<file path="config.mk">
export PLATFORM = asap7
export DESIGN_NAME = store_align_buffer
export DESIGN_NICKNAME = d
export VERILOG_FILES = /design/src/rtl/store_align_buffer.sv
export SDC_FILE = /design/constraint.sdc
export NUM_CORES = 1
export LEC_CHECK = 0
export BUFFER_PORTS_ARGS = -buffer_cell BUFx4_ASAP7_75t_R
export CORE_MARGIN = 3
export CORE_UTILIZATION = 30
export CORNER = TC
export DETAILED_ROUTE_END_ITERATION = 16
export GPL_TIMING_DRIVEN = 1
export PLACE_DENSITY = 0.52
export REMOVE_ABC_BUFFERS = 1
export SKIP_LAST_GASP = 1
export SLEW_MARGIN = 20
export SYNTH_ARGS = -nofsm -noshare
export SYNTH_HDL_FRONTEND = slang
export SYNTH_SLANG_ARGS = --single-unit
</file>
<file path="constraint.sdc">
# times in ps, capacitances in fF
create_clock -name clk -period 450 [get_ports clk]
set_input_delay 112.5 -clock clk [delete_from_list [all_inputs] [get_ports clk]]
set_output_delay 112.5 -clock clk [all_outputs]
set_load 1 [all_outputs]
</file>
<file path="src/rtl/store_align_buffer.sv">
// Store alignment buffer: lane-aligns execute-stage stores, builds byte enables, and queues them for the dcache.
// Optional store-to-load forwarding lookup is built only when STORE_FWD_EN is defined.
module store_align_buffer #(
  parameter int DEPTH = 2
) (
  input  logic        clk,
  input  logic        rst,
  input  logic        st_valid,
  output logic        st_ready,
  input  logic [31:0] st_addr,
  input  logic [31:0] st_data,
  input  logic [2:0]  funct3,
  output logic        st_misaligned,
  output logic        dc_valid,
  input  logic        dc_ready,
  output logic [31:0] dc_addr,
  output logic [31:0] dc_din,
  output logic [3:0]  dc_we,
  output logic        buf_empty,
  input  logic [31:0] ld_addr,
  output logic        fwd_hit,
  output logic [31:0] fwd_data,
  output logic [3:0]  fwd_mask
);

  localparam int AW = (DEPTH > 1) ? $clog2(DEPTH) : 1;
  localparam int CW = AW + 1;
  localparam logic [CW-1:0] FULL_CNT = CW'(DEPTH);

  logic [29:0]   addr_mem [DEPTH];
  logic [31:0]   data_mem [DEPTH];
  logic [3:0]    we_mem   [DEPTH];

  logic [AW-1:0] wr_ptr_q, wr_ptr_d, rd_ptr_q, rd_ptr_d;
  logic [CW-1:0] count_q, count_d;
  logic          misaligned_q, misaligned_d;

  logic          legal, accept, enq, deq;
  logic [1:0]    offs;
  logic [3:0]    al_we;
  logic [31:0]   al_data;

  assign offs = st_addr[1:0];

  always_comb begin
    legal   = 1'b0;
    al_we   = 4'b0000;
    al_data = st_data;
    case (funct3)
      3'd0: begin
        legal   = 1'b1;
        al_we   = 4'b0001 << offs;
        al_data = {4{st_data[7:0]}};
      end
      3'd1: begin
        legal   = ~offs[0];
        al_we   = 4'b0011 << offs;
        al_data = {2{st_data[15:0]}};
      end
      3'd2: begin
        legal   = (offs == 2'b00);
        al_we   = 4'b1111;
      end
      default: legal = 1'b0;
    endcase
  end

  // Status outputs come only from registered count, so st_ready never sees dc_ready.
  assign st_ready  = (count_q != FULL_CNT);
  assign dc_valid  = (count_q != '0);
  assign buf_empty = (count_q == '0);
  assign accept    = st_valid & st_ready;
  assign enq       = accept & legal;
  assign deq       = dc_valid & dc_ready;

  always_comb begin
    wr_ptr_d     = enq ? wr_ptr_q + AW'(1) : wr_ptr_q;
    rd_ptr_d     = deq ? rd_ptr_q + AW'(1) : rd_ptr_q;
    misaligned_d = accept & ~legal;
    case ({enq, deq})
      2'b10:   count_d = count_q + CW'(1);
      2'b01:   count_d = count_q - CW'(1);
      default: count_d = count_q;
    endcase
  end

  // NOTE: sequential state uses non-blocking assignments so every flop samples pre-edge values.
  always_ff @(posedge clk or posedge rst) begin
    if (rst) begin
      wr_ptr_q     <= '0;
      rd_ptr_q     <= '0;
      count_q      <= '0;
      misaligned_q <= 1'b0;
    end else begin
      wr_ptr_q     <= wr_ptr_d;
      rd_ptr_q     <= rd_ptr_d;
      count_q      <= count_d;
      misaligned_q <= misaligned_d;
    end
  end

  // NOTE: storage is not reset; entries are only observed while count marks them valid.
  always_ff @(posedge clk) begin
    if (enq) begin
      addr_mem[wr_ptr_q] <= st_addr[31:2];
      data_mem[wr_ptr_q] <= al_data;
      we_mem[wr_ptr_q]   <= al_we;
    end
  end

  assign st_misaligned = misaligned_q;

  // Head fields are gated so an empty buffer presents all-zero address, data and enables.
  assign dc_addr = dc_valid ? {addr_mem[rd_ptr_q], 2'b00} : 32'h0;
  assign dc_din  = dc_valid ? data_mem[rd_ptr_q] : 32'h0;
  assign dc_we   = dc_valid ? we_mem[rd_ptr_q] : 4'h0;

`ifdef STORE_FWD_EN
  logic [AW-1:0] fwd_idx;
  logic [1:0]    unused_ld_offs;

  assign unused_ld_offs = ld_addr[1:0];

  // Walk oldest to youngest so younger matches overwrite older bytes.
  always_comb begin
    fwd_mask = 4'h0;
    fwd_data = 32'h0;
    fwd_idx  = rd_ptr_q;
    for (int i = 0; i < DEPTH; i++) begin
      fwd_idx = rd_ptr_q + AW'(i);
      if ((CW'(i) < count_q) && (addr_mem[fwd_idx] == ld_addr[31:2])) begin
        for (int b = 0; b < 4; b++) begin
          if (we_mem[fwd_idx][b]) begin
            fwd_mask[b]       = 1'b1;
            fwd_data[8*b +: 8] = data_mem[fwd_idx][8*b +: 8];
          end
        end
      end
    end
  end

  assign fwd_hit = |fwd_mask;
`else
  logic unused_ld_addr;

  assign unused_ld_addr = ^ld_addr;
  assign fwd_hit        = 1'b0;
  assign fwd_data       = 32'h0;
  assign fwd_mask       = 4'h0;
`endif

endmodule

</file>
; Word-level counts from Yosys, hierarchy flattened
; Memory sizes are Yosys's and may differ from the RTL's.
; Index checks and enable logic that the tools add are counted.
[classes]
add_sub_neg = 4
eq_ne = 5
shifts = 2
mux = 9
bitwise_logic = 6
reduce_logical = 5
[ops]
columns = cell, n
row1 = $mux 32, 2
row2 = $pmux 32 s2, 1
row3 = $pmux 4 s3, 1
row4 = $and 1x1->1, 4
row5 = $logic_not 2->1, 2
row6 = $mux 4, 1
row7 = $pmux 2 s2, 1
row8 = $reduce_bool 2->1, 2
row9 = $shl 1x2->4 const A, 1
row10 = $shl 2x2->4 const A, 1
row11 = $eq 3x1->1 const B, 1
row12 = $eq 3x2->1 const B, 1
row13 = $logic_not 3->1, 1
row14 = $pmux 1 s3, 1
row15 = $add 1x1->1 const B, 2
row16 = $add 2x1->2 const B, 1
row17 = $eq 2x1->1 const B, 1
row18 = $eq 2x2->1 const B, 1
row19 = $mux 1, 2
row20 = $ne 2x2->1 const B, 1
row21 = $not 1->1, 2
row22 = $sub 2x1->2 const B, 1
[word_totals]
regBits = 5
mem_bits_rw = 132
mem_count = 3
[mem_list]
columns = name, words, width, rd, rd_clocked_by_memory_dff, wr, line_no
row1 = data_mem, 2, 32, 1, 0, 1, 31  ; logic [31:0] data_mem [DEPTH];
row2 = addr_mem, 2, 30, 1, 0, 1, 30  ; logic [29:0] addr_mem [DEPTH];
row3 = we_mem, 2, 4, 1, 0, 1, 32  ; logic [3:0] we_mem [DEPTH];

; Longest topological paths before layout
; Gate-level depths: netlist of the first run.
[depth]
depth_word = 5
ltp_mapped = 7
mapped_depth_nobuf = 4

; Worst setup path before layout of the first run
; Ideal clock, no wire load.
[synth_path]
kind = register to output
start = reg rd_ptr_q
end = out dc_we[0]
arrival_time_ps = 201.8
t_required_ps = 337.5
slack_ps = 135.7
stages_incl_launch_ff = 6
n_path_buf = 3
cell_sequence = DFFASRHQNx1 -> BUFx2 -> BUFx2 -> BUFx2 -> NAND2x1 -> OA211x2
[synth_between]
elab_chain_cells = 2
[synth_rtl]
columns = element, line_no
row1 = "start, declared", 34  ; logic [AW-1:0] wr_ptr_q, wr_ptr_d, rd_ptr_q, rd_ptr_d;
row2 = "start signal, assigned", 96  ; rd_ptr_q <= rd_ptr_d;
row3 = $mem_v2 2x4, -
row4 = $mux 4, 116  ; assign dc_we = dc_valid ? we_mem[rd_ptr_q] : 4'h0;
row5 = "end, declared", 18  ; output logic [3:0] dc_we,
; No other way between the ends.

; Worst setup path in the final report of the first run
[layout_path]
start = reg count_q[1]
end = out dc_addr[5]
[layout_between]
elab_chain_cells = 2
[layout_rtl]
columns = element, line_no
row1 = "start, declared", 35  ; logic [CW-1:0] count_q, count_d;
row2 = "start signal, assigned", 97  ; count_q <= count_d;
row3 = $reduce_bool 2->1, 70  ; assign dc_valid = (count_q != '0);
row4 = $mux 32, 114  ; assign dc_addr = dc_valid ? {addr_mem[rd_ptr_q], 2'b00} : 32'h0;
row5 = "end, declared", 16  ; output logic [31:0] dc_addr,
; No other way between the ends.

==> flow_summary.toml, run 1 <==
[worst_setup_path]
critical_path_arrival_ps = 317
cp_max_fo = 69
r2r_slack_ps = 148
rr_worst_depth = 6
crit_type = "reg2out"
endpoint_kind = "output pin"
r2r-end = "addr_mem[1][28]$_DFFE_PP_"
r2r-start = "count_q[1]$_DFFE_PP0P_"
crit_required_ps = 338
crit_path_start_kind = "flip-flop"

[timing]
totalNegativeSetupSlack_ps = 0
finClkSkew_ps = 4.92
rsz0062_at_grt = "false"
fmax_ghz = 2.33
period_share_pct = 95.5
tightest_slew_ps = 171
period_needed_ps = 430
finalHoldViolations = 0
slew_headroom_pct = 46.6
hold_ws_ps = 40.5
maxSlewViolCount = 0
setup_viol = 0

[clocking]
cts_tree = "done"
hold_buffers = 0
ctsHtreeMaxLevel = 4
post_cts_resized = 0
cts.path.max_buffers = 2
clock_latency_ps = 85
clockRootBuffer = "BUFx4"
clock_sinks = 137
numCtsBuffers = 17
cts.clk_slew.worst_paths_ps = 15

[drt]
wl_m3_um = 1320
wire_per_inst_um = 2.77
wl_m2_um = 1250
viasPerCell = 7.27
wl_m4_um = 384
remaining_drc_errors = 0
via_count = 8270
routed_wl_um = 3150
drtPass1Iterations = 6
drtIter0Drc = 144
ant_nets = 0

[pwr]
swShare_pct = 32.6
ir_worst_vdd_mv = 4.72
comb_power_share_pct = 45.9
pwr-share-seq_pct = 35.9
power.switching_mw = 0.716
p_per_area_mw_per_mm2 = 17200
power_frac_clock_pct = 18.2
p_int_mw = 1.48
p_leak_nw = 106

[floorplan]
coreArea_um2 = 354
rows = 69
die-area_um2 = 627
io-pin-count = 212
die_x_um = 25.0
initial_core_util_pct = 30.7
die_h_um = 25.0

[final_layout]
layout-drive-gt1-share_pct = 32.9
nets = 1091
final_cell_mix = "BUFx4 (141), DFFHQNx1 (132), INVx1 (122)"
num-fill-cells = 1753
final_common_cell = "BUFx4"
insertedDiodeCount = 0
fin_util_pct = 36.1
syn_to_final_growth_pct = 17.6

[placement]
routabilityCongestion = 0.531
place.port_buffers = 140
dpl.hpwl_um = 2130

[grt]
grt_pass1_wl_um = 4570
gr-total-overflow = 0
grt_pass1_vias = 7378
grt_max_degree = 70
track_usage_pct = 5.97

[logic_synthesis]
yosysTopAreaCell = "DFFHQNx1"
syn_area_per_cell_um2 = 0.123
ys_top_cells_by_area = "DFFHQNx1 (35%), AND4x1 (10%), AO21x1 (9.3%)"
synth_top_cell_area_share_pct = 35.4
synth_cells = 886
ys_ff_latch = 137
yosysWarnings = 1
synthDistinctLibCells = 29
synth-seq-area-share_pct = 37.1
synth_area_um2 = 109

[outcome]
status = "complete, no violations"

[worst_hold_path]
hold_path.class = "in2async"

[flow_run]
cap_violations = 0
## final cells by class
| type | instances | area (um2) | share of cell area [%] |
|---|---|---|---|
| Clock buffer | 25 | 5.16 | 4.03 |
| Clock inverter | 6 | 0.539 | 0.422 |
| Inverter | 123 | 5.39 | 4.22 |
| Multi-Input combinational cell | 496 | 52.9 | 41.3 |
| Sequential cell | 137 | 40.4 | 31.6 |
| Tap cell | 138 | 4.02 | 3.14 |
| Tie cell | 44 | 1.92 | 1.50 |
| Timing Repair Buffer | 169 | 17.6 | 13.8 |
## critical path, stage by stage, from the launching register on
cell         delay, ps
DFFASRHQNx1         66
NAND2x1             15
BUFx6f              34
OA211x2             66
BUFx4               28
## sequential cells by signal (all words and copies together) (netlist names)
name	flops
data_mem	64
addr_mem	60
we_mem	8
count_q	2
rd_ptr_q	1
st_misaligned	1
wr_ptr_q	1
## logic make-up after synthesis
group | after synthesis | share of synthesized area (%)
compound gates | 286 | 29.7
xor+xnor | 5 | 0.737
buf+inv | 251 | 14.2
flops | 137 | 37.1
other cells | 2 | 0.0804
simple gates | 205 | 18.1
## worst max-delay path by stage
stage                     cells after the start                        end                   start  slack (ps)
after detailed placement                      6  addr_mem[1][24]$_DFFE_PP_               funct3[1]          81
final                                         4                 dc_addr[5]  count_q[1]$_DFFE_PP0P_          20
after floorplan                               3   addr_mem[0][0]$_DFFE_PP_    wr_ptr_q$_DFFE_PP0P_        -325
after CTS                                     4                 dc_addr[6]    rd_ptr_q$_DFFE_PP0P_           5
after global placement                        6  addr_mem[1][27]$_DFFE_PP_               funct3[1]          81
after global routing                          4                 dc_addr[5]  count_q[1]$_DFFE_PP0P_           6
## stage by stage
stage	setup WS [ps]	power [mW]	cell area (um2)	instances
2_1_floorplan	-325	1.45	101	800
3_3_place_gp	81.0	1.83	122	1103
3_5_place_dp	81.5	1.83	122	1103
4_1_cts	5.19	2.23	128	1135
5_1_grt	6.30	2.30	128	1138
6_report	20.3	2.20	128	1138
## power groups by stage
stage,combinational (mW),sequential [mW],clock [mW]
detailed placement,1.02,0.813,0
global placement,1.01,0.812,0
CTS,1.02,0.796,0.406
finish,1.01,0.789,0.400
global route,1.08,0.800,0.417
floorplan,0.586,0.863,0
## synth_stat cells
| cell | n |
|---|---|
| DFFHQNx1 | 132 |
| INVx1 | 123 |
| AO21x1 | 116 |
| AND4x1 | 110 |
| BUFx2 | 110 |
| NAND2x1 | 69 |
| OA211x2 | 66 |
| AOI21x1 | 53 |
| OA31x2 | 26 |
| OA21x2 | 19 |
| AND2x2 | 10 |
| BUFx3 | 7 |
| BUFx4f | 6 |
| BUFx6f | 5 |
| DFFASRHQNx1 | 5 |
| OAI21x1 | 5 |
| AND3x1 | 4 |
| OR3x1 | 4 |
| XNOR2x2 | 4 |
| AND5x1 | 2 |
| OR5x1 | 2 |
| AO21x2 | 1 |
| NOR2x1 | 1 |
| NOR3x1 | 1 |
| OR2x2 | 1 |
| OR4x1 | 1 |
| TIEHIx1 | 1 |
| TIELOx1 | 1 |
| XOR2x2 | 1 |
## layer usage
layer	global-route usage, %	vias to the layer above
M7	0	-
M6	0	0
M5	2.30	2
M4	3.58	106
M3	10.4	430
M2	13.1	4536
M1	-	3196
## timing repair
action                                 in CTS  in global routing
pin swaps                                   0                  1
setup buffers                               1                  3
setup endpoints to repair                  29                 28
endpoints found under the hold margin       0                  0
(Power assumes the default switching activity.)
==> run 2: changes to the inputs <==
--- a/config.mk
+++ b/config.mk
@@ -5,13 +5,14 @@
 export SDC_FILE = /design/constraint.sdc
 export NUM_CORES = 1
 export LEC_CHECK = 0
+export ABC_AREA = 1
 export BUFFER_PORTS_ARGS = -buffer_cell BUFx4_ASAP7_75t_R
 export CORE_MARGIN = 3
 export CORE_UTILIZATION = 30
 export CORNER = TC
 export DETAILED_ROUTE_END_ITERATION = 16
 export GPL_TIMING_DRIVEN = 1
-export PLACE_DENSITY = 0.52
+export PLACE_DENSITY = 0.53
 export REMOVE_ABC_BUFFERS = 1
 export SKIP_LAST_GASP = 1
 export SLEW_MARGIN = 20
==> run 2 against run 1 <==
First-iteration DRC count is 28% lower; worst hold slack worse by 4.1 ps; critical path depth unchanged; clock skew increased by 1.2 ps; cell count is 5.4% lower; die area fell by 4.2%; sequential cell count stayed put; fmax grew 0.28%; clock power rose by 5%; area after synthesis fell by 5.5%; sequential share of layout area is 1.2 points higher; critical path type unchanged.
==> flow_summary.toml, run 2 <==
[outcome]
status = "complete, no violations"

[placement]
routabilityCongestion = 0.516
dpl.hpwl_um = 1800
place.port_buffers = 140
dp_slack_ps = 39.7

[clocking]
cts.clk_slew.worst_paths_ps = 18
cts.path.max_buffers = 2
hold_buffers = 0
clock_latency_ps = 86
cts_tree = "done"
clock_sinks = 137
numCtsBuffers = 17
clockRootBuffer = "BUFx4"
ctsHtreeMaxLevel = 4

[worst_setup_path]
cp_max_fo = 70
r2r-end = "data_mem[0][17]$_DFFE_PP_"
crit_chain = "BUFx8, NAND2x1, OA211x2, BUFx4"
critical_path_arrival_ps = 316
slowest_delay_ps = 71
crit_slowest_cell = "DFFASRHQNx1"
crit_type = "reg2out"
crit_path_start_kind = "flip-flop"
r2r-start = "count_q[0]$_DFFE_PP0P_"
rr_worst_depth = 8
r2r_slack_ps = 98
crit_start = "rd_ptr_q$_DFFE_PP0P_"
endpoint_kind = "output pin"
crit_end = "dc_addr[12]"
crit_required_ps = 338

[final_layout]
final_common_cell = "NAND2x1"
nets = 1033
num-fill-cells = 1704
fin_util_pct = 36.8
insertedDiodeCount = 0
layout-drive-gt1-share_pct = 31.5
final_cell_mix = "NAND2x1 (188), BUFx4 (141), OAI21x1 (136)"
top_regs = "data_mem (64), addr_mem (60), we_mem (8)"
largest_register_ffs = 64
syn_to_final_growth_pct = 19.7
regMostFlops = "data_mem"

[timing]
finalHoldViolations = 0
slew_headroom_pct = 49.3
hold_ws_ps = 36.4
finClkSkew_ps = 6.10
period_share_pct = 95.2
worst_slack_ps = 21.5
tightest_slew_ps = 162
fmax_ghz = 2.33
period_needed_ps = 428
rsz0062_at_grt = "false"
setup_viol = 0
maxSlewViolCount = 0

[logic_synthesis]
synth_cells = 808
ys_top_cells_by_area = "DFFHQNx1 (37%), NAND2x1 (16%), OAI21x1 (15%)"
synth_top_cell_area_share_pct = 37.4
ys_top_cells_by_count = "NAND2x1 (189), OAI21x1 (136), DFFHQNx1 (132)"
yosysWarnings = 1
async_reset_ff_share_pct = 3.65
yosys_most_used_dff = "DFFHQNx1"
synth_area_um2 = 103
synthDistinctLibCells = 26
synth-seq-area-share_pct = 39.3
syn_area_per_cell_um2 = 0.127
yosysTopAreaCell = "DFFHQNx1"
synth_most_common_cell = "NAND2x1"
ys_ff_latch = 137

[flow_run]
cap_violations = 0

[pwr]
p_leak_nw = 108
p_per_area_mw_per_mm2 = 17500
power.switching_mw = 0.675
power_frac_clock_pct = 19.4
swShare_pct = 31.4
total_power_mw = 2.15
ir_worst_vdd_mv = 3.87
p_int_mw = 1.47
comb_power_share_pct = 40.9
pwr-share-seq_pct = 39.7

[floorplan]
die_h_um = 24.5
initial_core_util_pct = 30.8
die_x_um = 24.5
rows = 67
io-pin-count = 212
coreArea_um2 = 334
die-area_um2 = 601

[grt]
track_usage_pct = 4.89
grt_pass1_vias = 6215
grt_max_degree = 97
grt_pass1_wl_um = 3650
gr-total-overflow = 0

[drt]
drtPass1Iterations = 4
routed_wl_um = 2410
drtIter0Drc = 104
via_count = 6605
wl_m2_um = 898
viasPerCell = 6.14
remaining_drc_errors = 0
ant_nets = 0
wire_per_inst_um = 2.24
wl_m3_um = 991
wl_m4_um = 302

[worst_hold_path]
hold_path.class = "in2async"
run 2: changes by cell type after synthesis, moves of 39 or more:
cell,before,now
INVx1,123,78
AOI21x1,53,2
BUFx2,110,71
NAND2x1,69,189
OAI21x1,5,136
AO21x1,116,20
AND4x1,110,0
run 2: layout make-up:
| type | count | area (um2) | share of cell area (%) |
|---|---|---|---|
| well taps | 134 | 3.91 | 3.17 |
| tie cells | 44 | 1.92 | 1.56 |
| repair buffers | 158 | 16.7 | 13.5 |
| flip-flops and latches | 137 | 40.4 | 32.8 |
| clock inverters | 6 | 0.496 | 0.403 |
| multi-input cells | 493 | 50.7 | 41.2 |
| inverters | 79 | 3.47 | 2.82 |
| clock buffers | 25 | 5.57 | 4.52 |
run 2: logic make-up (layout without fill, tap and decap cells):
group                     after synthesis  in the layout  synth area share, %
buffers and inverters                 176            268                 11.4
DFF                                   137            137                 39.3
AOI/OAI and AO/OA                     224            224                 24.8
other                                   2             44               0.0851
xor gates and xnor gates                2              2                0.312
and+or+nand+nor                       267            267                 24.1
run 2: worst min-delay path by stage:
stage | start | end | cells past startpoint
floorplan | addr_mem[1][14]$_DFFE_PP_ | addr_mem[1][14]$_DFFE_PP_ | 1
global placement | addr_mem[1][11]$_DFFE_PP_ | addr_mem[1][11]$_DFFE_PP_ | 1
detailed placement | addr_mem[1][14]$_DFFE_PP_ | addr_mem[1][14]$_DFFE_PP_ | 1
CTS | rst | st_misaligned$_DFF_PP0_ | 2
global route | rst | st_misaligned$_DFF_PP0_ | 2
finish | rst | st_misaligned$_DFF_PP0_ | 2
run 2: power by group through the flow:
stage	logic [mW]	clock network (mW)	registers, mW
final	0.879	0.418	0.854
after global routing	0.952	0.439	0.868
after CTS	0.896	0.426	0.858
after detailed placement	0.894	0	0.872
after global placement	0.892	0	0.870
after floorplan	0.532	0	0.900
run 2: what timing repair did:
item                       in CTS  in global routing
setup buffers                   0                  5
resized for setup               0                  2
setup endpoints to repair       0                 48
run 2: critical path: cells and delay by family, from the launching register on:
family / cells / cell delay (ps)
simple gates: 1 / 15
buf+inv: 2 / 85
compound gates: 1 / 40
flops: 1 / 71
run 2: metal layers:
layer	part of all wire, %	track usage (%)
M2	37	9.55
M3	41	8.32
M4	13	3.69
M5	9.0	2.77
M6	0	0
M7	0	0
run 2: through the flow:
stage          setup TNS [ps]  area, um2  instances
4_1_cts                     0        123       1071
5_1_grt                     0        123       1076
3_3_place_gp                0        117       1040
6_report                    0        123       1076
2_1_floorplan          -56731       96.4        753
3_5_place_dp                0        117       1040
==> run 3: changes to the inputs <==
--- a/config.mk
+++ b/config.mk
@@ -7,6 +7,7 @@
 export LEC_CHECK = 0
 export ABC_AREA = 1
 export BUFFER_PORTS_ARGS = -buffer_cell BUFx4_ASAP7_75t_R
+export CORE_ASPECT_RATIO = 1.75
 export CORE_MARGIN = 3
 export CORE_UTILIZATION = 30
 export CORNER = TC
==> run 3 against run 2 <==
Sequential power hardly changed; register-to-register slack improved by 12 ps; count of clock-buffer cells in the layout increased by 4; first-iteration DRC count decreased by 20%; setup slack improved by 0.90 ps; combinational power barely moved; clock skew is 0.58 ps higher; total power increased by 4.6%.
==> flow_summary.toml, run 3 (synthesis results as in run 2) <==
[timing]
worst_slack_ps = 22.4
rsz0062_at_grt = "false"
period_share_pct = 95.0
setup_viol = 0
totalNegativeSetupSlack_ps = 0
fmax_ghz = 2.34
tightest_slew_ps = 141
finalHoldViolations = 0
period_needed_ps = 428
maxSlewViolCount = 0
finClkSkew_ps = 6.68
slew_headroom_pct = 56.1

[clocking]
cts_tree = "done"
clockRootBuffer = "BUFx8"
ctsHtreeMaxLevel = 4
numCtsBuffers = 17
cts.clk_slew.worst_paths_ps = 12
post_cts_resized = 0
cts.path.max_buffers = 2
clock_latency_ps = 79
clock_sinks = 137

[drt]
wl_m4_um = 353
remaining_drc_errors = 0
via_count = 6598
routed_wl_um = 2430
drtPass1Iterations = 4
wl_m3_um = 996
ant_nets = 0
drtIter0Drc = 83
wl_m2_um = 933
viasPerCell = 5.91
wire_per_inst_um = 2.18

[final_layout]
syn_to_final_growth_pct = 22.8
num-fill-cells = 1690
regMostFlops = "data_mem"
layout-drive-gt1-share_pct = 31.1
nets = 1029
final_common_cell = "NAND2x1"
final_cell_area_um2 = 126
top_regs = "data_mem (64), addr_mem (60), we_mem (8)"
insertedDiodeCount = 0
final_cell_mix = "NAND2x1 (189), BUFx4 (140), OAI21x1 (136)"
largest_register_ffs = 64

[worst_setup_path]
endpoint_kind = "output pin"
crit_chain = "BUFx24, NAND2x1, OA211x2, BUFx4"
cp_max_fo = 94
crit_slowest_cell = "DFFASRHQNx1"
slowest_delay_ps = 71
worst-path-buf-inv = 2
critPathTopFamily = "flip-flops"
crit_path_start_kind = "flip-flop"
crit_required_ps = 338
critical_path_arrival_ps = 315
crit_type = "reg2out"
r2r_slack_ps = 111

[placement]
dp_slack_ps = 37.2
placed_cell_area_um2 = 118
routabilityCongestion = 0.518
place.port_buffers = 140
dpl.hpwl_um = 1830

[pwr]
p_leak_nw = 112
p_per_area_mw_per_mm2 = 17800
total_power_mw = 2.25
ir_worst_vdd_mv = 4.24

[floorplan]
rows = 89
die-area_um2 = 610
initial_core_util_pct = 30.7
io-pin-count = 212
coreArea_um2 = 335
die_h_um = 30.5
die_x_um = 20.0

[grt]
track_usage_pct = 4.90
gr-total-overflow = 0
grt_pass1_wl_um = 3650
grt_max_degree = 95
grt_pass1_vias = 6274

[worst_hold_path]
hold_path.class = "in2async"

[flow_run]
cap_violations = 0

[outcome]
status = "complete, no violations"
-- run 3: stage by stage --
stage / instances / hold WS (ps) / utilization (%)
after global placement: 1083 / 51.1 / 35.3
final: 1116 / 49.1 / 37.7
after floorplan: 753 / 50.1 / -
after global routing: 1116 / 45.3 / 37.7
after detailed placement: 1083 / 51.6 / 35.3
after CTS: 1114 / 45.8 / 37.7
-- run 3: power breakdown --
group | switching, mW | total, mW | internal, mW
clock network | 0.164 | 0.516 | 0.352
registers | 0.149 | 0.854 | 0.705
logic | 0.372 | 0.879 | 0.507
-- run 3: worst paths after layout --
| kind | start | to | cells past startpoint |
|---|---|---|---|
| setup / recovery | rd_ptr_q$_DFFE_PP0P_ | dc_din[31] | 4 |
| hold / removal | rst | st_misaligned$_DFF_PP0_ | 2 |
| setup reg to reg | count_q[0]$_DFFE_PP0P_ | addr_mem[1][2]$_DFFE_PP_ | 9 |
| hold reg to reg | addr_mem[1][15]$_DFFE_PP_ | addr_mem[1][15]$_DFFE_PP_ | 1 |
| max in group asynchronous | rst | rd_ptr_q$_DFFE_PP0P_ | 2 |
| min in group clk | addr_mem[1][15]$_DFFE_PP_ | addr_mem[1][15]$_DFFE_PP_ | 1 |
-- run 3: metal layers --
metal / GRT usage, % / part of all wire [%] / vias up
M4: 3.84 / 15 / 88
M6: 0 / 0 / 0
M2: 9.74 / 38 / 3468
M3: 8.30 / 41 / 270
M5: 2.45 / 6.1 / 0
M1: - / - / 2772
M7: 0 / 0 / -
-- run 3: area by class of cell --
cell class	count	area, um2	share of cell area, %
clock buffers	29	7.57	5.99
clock inverters	2	0.146	0.115
inverters	79	3.47	2.75
multi-input cells	493	50.6	40.1
flip-flops and latches	137	40.4	32.0
well taps	178	5.19	4.11
tie cells	44	1.92	1.52
repair buffers	154	16.9	13.4
-- run 3: repair_timing --
action                     4_1_cts  5_1_grt
setup buffers                    0        2
setup endpoints to repair        0       25
hold buffers                     0        0
